===== config.mk =====
export PLATFORM = ihp-sg13g2
export DESIGN_NAME = usb_rx_bit_timer
export DESIGN_NICKNAME = d
export VERILOG_FILES = /design/src/rtl/usb_rx_bit_timer.sv
export SDC_FILE = /design/constraint.sdc
export NUM_CORES = 1
export LEC_CHECK = 0
export BUFFER_PORTS_ARGS = -buffer_cell sg13g2_buf_4
export CAP_MARGIN = 15
export CELL_PAD_IN_SITES_DETAIL_PLACEMENT = 0
export CELL_PAD_IN_SITES_GLOBAL_PLACEMENT = 1
export CORE_AREA = 22 22 85 88
export DETAILED_ROUTE_END_ITERATION = 8
export DIE_AREA = 0 0 107 110
export PLACE_DENSITY_LB_ADDON = 0.25
export SLEW_MARGIN = 25
export SYNTH_ARGS = -nofsm -noshare
export SYNTH_HDL_FRONTEND = slang
export SYNTH_SLANG_ARGS = --single-unit

===== constraint.sdc =====
create_clock -name i_clk -period 1.2 [get_ports i_clk]
set_input_delay 0.36 -clock i_clk [delete_from_list [all_inputs] [get_ports i_clk]]
set_output_delay 0.36 -clock i_clk [all_outputs]
set_load 0.02 [all_outputs]

===== src/rtl/usb_rx_bit_timer.sv =====
// rtl/usb_rx_bit_timer.sv - USB RX bit timing, NRZI destuffing and byte framing
//
// Purpose:
//   Tracks the bit-period phase of the incoming USB line and realigns it on
//   every line transition. It samples once per bit at SAMPLE_PHASE. Data bits
//   produce a one-cycle shift strobe for the downstream RX shift register.
//   A bit that follows STUFF_RUN consecutive decoded ones is a stuff bit: it
//   is dropped, and a 1 in that position is reported as a stuff error. The
//   block also counts shifted bits and pulses once per completed byte.
//
// Ports:
//   i_clk             system clock, rising edge
//   i_rst             synchronous active-high reset, highest priority
//   i_enable_timer    high while a packet is received; low idles the block
//   i_d_edge          one-cycle pulse on any differential line transition
//   i_d_decoded       NRZI-decoded bit, valid in the sample cycle
//   o_shift_enable    one-cycle strobe: shift i_d_decoded into the RX register
//   o_byte_received   one-cycle pulse, one cycle after the byte-completing shift
//   o_stuff_err       one-cycle pulse: the stuff position carried a 1
//   o_bit_count       data bits shifted so far in the current byte

module usb_rx_bit_timer #(
    parameter int CLKS_PER_BIT  = 8,
    parameter int SAMPLE_PHASE  = 3,
    parameter int BITS_PER_BYTE = 8,
    parameter int STUFF_RUN     = 6,
    localparam int BCW          = $clog2(BITS_PER_BYTE) + 1
) (
    input  logic           i_clk,
    input  logic           i_rst,
    input  logic           i_enable_timer,
    input  logic           i_d_edge,
    input  logic           i_d_decoded,
    output logic           o_shift_enable,
    output logic           o_byte_received,
    output logic           o_stuff_err,
    output logic [BCW-1:0] o_bit_count
);

    localparam int PW = (CLKS_PER_BIT > 2) ? $clog2(CLKS_PER_BIT) : 1;
    localparam int OW = $clog2(STUFF_RUN + 1);

    localparam logic [PW-1:0]  PH_LAST   = PW'(CLKS_PER_BIT - 1);
    localparam logic [PW-1:0]  PH_SAMPLE = PW'(SAMPLE_PHASE);
    localparam logic [PW-1:0]  PH_ONE    = PW'(1);
    localparam logic [OW-1:0]  RUN_MAX   = OW'(STUFF_RUN);
    localparam logic [OW-1:0]  RUN_ONE   = OW'(1);
    localparam logic [BCW-1:0] BC_LAST   = BCW'(BITS_PER_BYTE - 1);
    localparam logic [BCW-1:0] BC_ONE    = BCW'(1);

    logic [PW-1:0]  r_phase;
    logic [OW-1:0]  r_ones_run;
    logic [BCW-1:0] r_bit_count;
    logic           r_shift_enable;
    logic           r_shift_wrap;
    logic           r_byte_received;
    logic           r_stuff_err;

    logic           w_sample;
    logic           w_stuff_pos;
    logic           w_bit_wrap;
    logic [PW-1:0]  w_phase_next;

    assign w_sample    = i_enable_timer && (r_phase == PH_SAMPLE);
    assign w_stuff_pos = (r_ones_run == RUN_MAX);
    assign w_bit_wrap  = (r_bit_count == BC_LAST);

    // An edge cycle counts as phase 0, so the following cycle is phase 1.
    // A sample coinciding with an edge still uses the pre-edge phase.
    always_comb begin
        w_phase_next = '0;
        if (i_d_edge) begin
            w_phase_next = PH_ONE;
        end else if (r_phase != PH_LAST) begin
            w_phase_next = r_phase + PH_ONE;
        end
    end

    always_ff @(posedge i_clk) begin
        if (i_rst || !i_enable_timer) begin
            r_phase         <= '0;
            r_ones_run      <= '0;
            r_bit_count     <= '0;
            r_shift_enable  <= 1'b0;
            r_shift_wrap    <= 1'b0;
            r_byte_received <= 1'b0;
            r_stuff_err     <= 1'b0;
        end else begin
            r_phase         <= w_phase_next;
            r_shift_enable  <= 1'b0;
            r_stuff_err     <= 1'b0;
            // Byte pulse lags the completing shift by one cycle so the
            // shift register has absorbed the last bit.
            r_byte_received <= r_shift_enable && r_shift_wrap;
            if (w_sample) begin
                if (!w_stuff_pos) begin
                    r_shift_enable <= 1'b1;
                    r_shift_wrap   <= w_bit_wrap;
                    r_ones_run     <= i_d_decoded ? (r_ones_run + RUN_ONE) : '0;
                    r_bit_count    <= w_bit_wrap ? '0 : (r_bit_count + BC_ONE);
                end else begin
                    // Stuff bit: dropped; run restarts whatever its value.
                    r_ones_run  <= '0;
                    r_stuff_err <= i_d_decoded;
                end
            end
        end
    end

    // Gating by enable hides a strobe registered in the last enabled cycle,
    // so nothing leaks out in the first disabled cycle.
    assign o_shift_enable  = r_shift_enable  && i_enable_timer;
    assign o_byte_received = r_byte_received && i_enable_timer;
    assign o_stuff_err     = r_stuff_err     && i_enable_timer;
    assign o_bit_count     = i_enable_timer ? r_bit_count : '0;

endmodule


==> run metrics, run 1 <==
outcome=completed; # H-tree levels=1; # setup viols final=0; drt first pass iters=3; sequential-to-total area share from yosys stat=0.557; fin crit share=0.902; Worst Path Required=0.84 ns; initial antenna violation count=0; Crit path largest cell delay=0.10 ns; worst slew pin tran=0.223 ns; Clk network pwr share=0.177; Avg Cell Area, Syn=17.1 sq um; RR Startpoint=r_ones_run[1]; CP endpoint kind=output pin; Synthesis Warnings=1; Tmin final=1.08 ns; r2r setup slk=0.33 ns; Yosys cell types=23; die width=107 um; Total Routed Length=1.90 mm; root buf cell=buf_2; worst hold path startpoint=r_shift_wrap; Net Sw Frac=0.135; initial DRC count=5; most common flop cell mapped by yosys=dfrbpq_1; routed len/inst=18.4 um; crit-path max FO=7; Slew Viols, Final=0; DIE AREA=0.0118 sq mm; Global Route Usage Sum=0.0250; maximum capacitance violations=0; Pint=0.688 mW; Post-CTS Setup Inserts=0; most common cell in the synthesized netlist=dfrbpq_1; top area cells in the synthesized netlist=dfrbpq_1 (56%), and2_1 (5.9%), nor2_1 (5.9%); drt drc=0; CTS resizes=0; CP most frequent cell=buf_4; CTS tree=built; vias in the first global route=547; hold_buf cts=0; mapped cell area=0.00123 sq mm; LEAKAGE=157 nW; Finished Layout Cells=103; largest net degree at the start of global routing=8; Initial Utilization=0.305; Slew HR=0.911; crit path launch type=primary input; die height=110 um; top cell type's share of synthesized area=0.557; WS Path Type=primary input to output pin; vias=503; Skew-Pair Late Insertion Delay=0.17 ns; Bufs and invs on worst path=3; VDD IR-drop max=1.34 mV; combinational fraction of design power=0.034; FMAX=924 MHz; Critical R2R Capture=r_bit_count[0]; clk slew on worst S/H paths=0.08 ns; launch point of the worst path=i_enable_timer; Hold Fails Final Rpt=0; Antenna Cells=0; hold path cells=2; power density over the cells=516 mW/mm^2; Gate Count Post-Synth=72; Slowest cell on crit path=buf_4; Final ANT Viol Nets=0; CTS max path bufs=2; Crit path depth=4; layout cell share with drive strength beyond 1=0.165; GP Congestion=0.464; Reg power frac=0.789; Synth top cells by count=dfrbpq_1 (14), nor2_1 (10), and2_1 (8); Hold EP=r_byte_received; max-fanout violation count=0; placed insts=100; gr ovfl total=0; n_taps=0; clk_skew=0.00136 ns; RSZ-0062 raised after global routing=false; cells along the critical path=buf_4, buf_1, and2_1, buf_4; Via density=4.88; P_sw=0.108 mW; Synth area leader=dfrbpq_1; Seq cells post-synth=14; path depth of the worst reg2reg path=5; top-level port count=12; Area Overhead vs Synth=25.2%; Sink Count=14; setup TNS=0 ns; port bufs=11; first-pass GRT wire length=3.21 mm; final net count=110; worst hold path class=flip-flop to flip-flop; Row Count=17; number of buffers created by CTS=3; critical path's top delay family=buffers and inverters; Core Area=0.00404 sq mm; Layout fillers=279; HPWL Detailed=1.58 mm; CP Data Arrival Time=0.72 ns
==> worst reg2reg max path, delay by kind of cell, from the launching register on <==
| family | cells | stage delay (ns) |
|---|---|---|
| XOR/XNOR | 1 | 0.10 |
| buffers and inverters | 1 | 0.10 |
| flip-flops | 1 | 0.25 |
| AND/OR/NAND/NOR | 3 | 0.32 |
==> per-stage QoR <==
stage / power (mW) / hold slack (ns) / utilization / worst slack [ns] / cell area [sq um]
finish: 0.796 / 0.290 / 0.382 / 0.118 / 1540
global route: 0.822 / 0.287 / 0.382 / 0.0772 / 1540
CTS: 0.804 / 0.299 / 0.382 / 0.105 / 1540
detailed placement: 0.669 / 0.275 / 0.375 / 0.106 / 1520
global placement: 0.669 / 0.272 / 0.375 / 0.110 / 1520
floorplan: 0.654 / 0.249 / - / 0.195 / 1330
==> cell type report <==
| cell class | count | area, sq um | area share |
|---|---|---|---|
| Multi-Input combinational cell | 53 | 515 | 0.334 |
| Tie cell | 14 | 102 | 0.0659 |
| Inverter | 3 | 16.3 | 0.0106 |
| Timing Repair Buffer | 16 | 196 | 0.127 |
| Sequential cell | 14 | 686 | 0.445 |
| Clock buffer | 3 | 27.2 | 0.0176 |
==> worst max-delay path by stage <==
| stage | slack [ns] | endpoint |
|---|---|---|
| 2_1_floorplan | 0.19 | r_shift_wrap |
| 4_1_cts | 0.10 | o_shift_enable |
| 3_3_place_gp | 0.11 | o_stuff_err |
| 5_1_grt | 0.08 | o_shift_enable |
| 6_report | 0.12 | o_shift_enable |
| 3_5_place_dp | 0.11 | o_shift_enable |
==> state kept, by name, summed over array words and instances (netlist names) <==
name / cells
r_stuff_err: 1
r_bit_count: 4
r_shift_enable: 1
r_phase: 3
r_shift_wrap: 1
r_byte_received: 1
r_ones_run: 3
==> cells in the final DEF (no fill, tap or decap) <==
cell type,n
nand3_1,3
nand2_1,5
xnor2_1,2
o21ai_1,1
buf_1,5
inv_1,3
nor2_1,10
or2_1,1
nor4_1,1
or3_1,1
a21oi_2,1
and2_1,8
nor2b_2,1
nor3_1,4
xor2_1,3
a21oi_1,4
nand3b_1,2
buf_2,3
dfrbpq_1,14
and2_2,1
nand4_1,2
buf_4,11
nand2b_1,1
tiehi,14
and3_1,2
==> power groups by stage <==
stage | Clock, mW | Combinational [mW] | Sequential [mW]
6_report | 0.141 | 0.0272 | 0.628
5_1_grt | 0.165 | 0.0314 | 0.625
4_1_cts | 0.151 | 0.0273 | 0.626
3_5_place_dp | 0 | 0.0271 | 0.642
3_3_place_gp | 0 | 0.0271 | 0.642
2_1_floorplan | 0 | 0.0130 | 0.642
==> logic make-up (layout without fill, tap and decap cells) <==
family / count (synthesis) / after routing / share of synthesized area
buffers and inverters: 4 / 22 / 0.0191
flip-flops: 14 / 14 / 0.557
AO/OA/AOI/OAI: 6 / 6 / 0.0486
other: 1 / 14 / 0.00589
AND/OR/NAND/NOR: 42 / 42 / 0.311
XOR/XNOR: 5 / 5 / 0.0589
==> metal layers <==
layer | up-vias | share of wire | track usage | routed length, um
Metal4 | 0 | 0.0058 | 0 | 11
Metal3 | 6 | 0.41 | 0.0363 | 770
Metal5 | - | 0 | 0 | 0
Metal2 | 197 | 0.59 | 0.0670 | 1120
Metal1 | 300 | - | - | -
(Power assumes the default switching activity.)
==> run 2, diff against run 1 <==
- BUFFER_PORTS_ARGS: -buffer_cell sg13g2_buf_4 -> unset
- DONT_BUFFER_PORTS: unset -> 1
==> run metrics, run 2 (synthesis gave the netlist of run 1 again) <==
outcome=completed (unchanged); CTS tree=built (unchanged); Post-CTS Setup Inserts=0 (unchanged); Largest register FFs=4 (unchanged); gr ovfl total=0 (unchanged); RSZ-0062 raised after global routing=false (unchanged); vias=461 (was 503); number of buffers created by CTS=3 (unchanged); max-fanout violation count=0 (unchanged); Slowest cell on crit path=dfrbpq_1 (was buf_4); commonest cells after routing, fill and taps aside=dfrbpq_1 (14), tiehi (14), nor2_1 (10) (was dfrbpq_1 (14), tiehi (14), buf_4 (11)); WS Path Type=flip-flop to output pin (was primary input to output pin); CTS resizes=0 (unchanged); Hold Fails Final Rpt=0 (unchanged); design area=0.00137 sq mm (was 0.00154 sq mm); Total Routed Length=1.87 mm (was 1.90 mm); r2r setup slk=0.30 ns (was 0.33 ns); n_taps=0 (unchanged); port bufs=0 (was 11); Skew-Pair Late Insertion Delay=0.17 ns (about the same); Layout fillers=272 (was 279); power density over the cells=574 mW/mm^2 (was 516 mW/mm^2); fin crit share=0.771 (was 0.902); Crit path largest cell delay=0.23 ns (was 0.10 ns); initial antenna violation count=0 (unchanged); Sink Count=14 (unchanged); Global Route Usage Sum=0.0236 (was 0.0250); Area Overhead vs Synth=11.0% (was 25.2%); Crit path depth=1 (was 4); Slew HR=0.905 (was 0.911); Row Count=17 (unchanged); Bufs and invs on worst path=0 (was 3); crit-path max FO=4 (was 7); Metal4 wire length=19 um (was 11 um); RR Startpoint=r_ones_run[1] (unchanged); DIE AREA=0.0118 sq mm (unchanged); Core Area=0.00404 sq mm (unchanged); Post-DP Area=0.00134 sq mm (was 0.00152 sq mm); critical path's top delay family=flip-flops (was buffers and inverters); worst slew pin tran=0.238 ns (was 0.223 ns); Final ANT Viol Nets=0 (unchanged); setup TNS=0 ns (unchanged); layout cell share with drive strength beyond 1=0.0787 (was 0.165); placed insts=86 (was 100); clk slew on worst S/H paths=0.08 ns (about the same); die height=110 um (unchanged); launch point of the worst path=r_bit_count[0] (was i_enable_timer); HPWL Detailed=1.48 mm (was 1.58 mm); largest registers=r_bit_count x4, r_ones_run x3, r_phase x3 (unchanged); hold_buf cts=0 (unchanged); drt drc=0 (unchanged); maximum capacitance violations=0 (unchanged); Worst Path Required=0.84 ns (about the same); vias in the first global route=483 (was 547); FMAX=1080 MHz (was 924 MHz); Slew Viols, Final=0 (unchanged); initial DRC count=4 (was 5); GP Congestion=0.465 (was 0.464); clk_skew=0.00259 ns (was 0.00136 ns); Largest Register=r_bit_count (unchanged); first-pass GRT wire length=2.92 mm (was 3.21 mm); Finished Layout Cells=89 (was 103); # H-tree levels=1 (unchanged); Critical R2R Capture=r_shift_wrap (was r_bit_count[0]); wl on Metal2=1.12 mm (about the same); routed len/inst=21.0 um (was 18.4 um); Via density=5.18 (was 4.88); root buf cell=buf_2 (unchanged); Initial Utilization=0.305 (unchanged); Antenna Cells=0 (unchanged); worst hold path class=primary input to flip-flop (was flip-flop to flip-flop); CP Data Arrival Time=0.57 ns (was 0.72 ns); cells along the critical path=and2_1 (was buf_4, buf_1, and2_1, buf_4); drt first pass iters=4 (was 3); largest net degree at the start of global routing=10 (was 8); crit path launch type=flip-flop (was primary input); final net count=96 (was 110); LEAKAGE=169 nW (was 157 nW); uppermost layer routed=Metal4 (unchanged); Setup crit end=o_bit_count[0] (was o_shift_enable); path depth of the worst reg2reg path=5 (unchanged); CP endpoint kind=output pin (unchanged); Metal3 WL post-DR=732 um (was 770 um); top-level port count=12 (unchanged); # setup viols final=0 (unchanged); CTS max path bufs=2 (unchanged); VDD IR-drop max=3.20 mV (was 1.34 mV); Tmin final=0.926 ns (was 1.08 ns); die width=107 um (unchanged)
==> run 2: final cells by class <==
cell class                      count  area [sq um]  area share
Multi-Input combinational cell     53           515       0.377
Tie cell                           14           102      0.0743
Inverter                            3          16.3      0.0119
Clock buffer                        3          27.2      0.0199
Timing Repair Buffer                2          21.8      0.0159
Sequential cell                    14           686       0.501
==> run 2: layer usage <==
metal,vias up,track usage
Metal5,-,0
Metal4,0,0
Metal3,4,0.0350
Metal2,187,0.0625
Metal1,270,-
==> run 2: worst min-delay path by stage <==
stage | start | end | slack, ns | cells past startpoint
floorplan | r_shift_wrap | r_byte_received | 0.25 | 2
global placement | r_shift_wrap | r_byte_received | 0.27 | 2
detailed placement | r_shift_wrap | r_byte_received | 0.27 | 2
CTS | i_rst | r_shift_enable | 0.22 | 1
global route | i_rst | r_shift_enable | 0.21 | 1
finish | i_rst | r_shift_enable | 0.23 | 1
==> run 2: where the power goes <==
group	internal [mW]	total [mW]	switching, mW
combinational	0.00521	0.0169	0.0117
sequential	0.626	0.628	0.00156
clock	0.0504	0.140	0.0896
total	0.682	0.785	0.103
==> run 2: metrics by stage <==
step	hold slack [ns]	setup WS (ns)	total power [mW]	utilization
floorplan	0.249	0.195	0.654	-
global placement	0.267	0.224	0.658	0.332
detailed placement	0.272	0.192	0.658	0.332
CTS	0.216	0.248	0.794	0.339
global route	0.211	0.214	0.807	0.339
finish	0.229	0.274	0.785	0.339
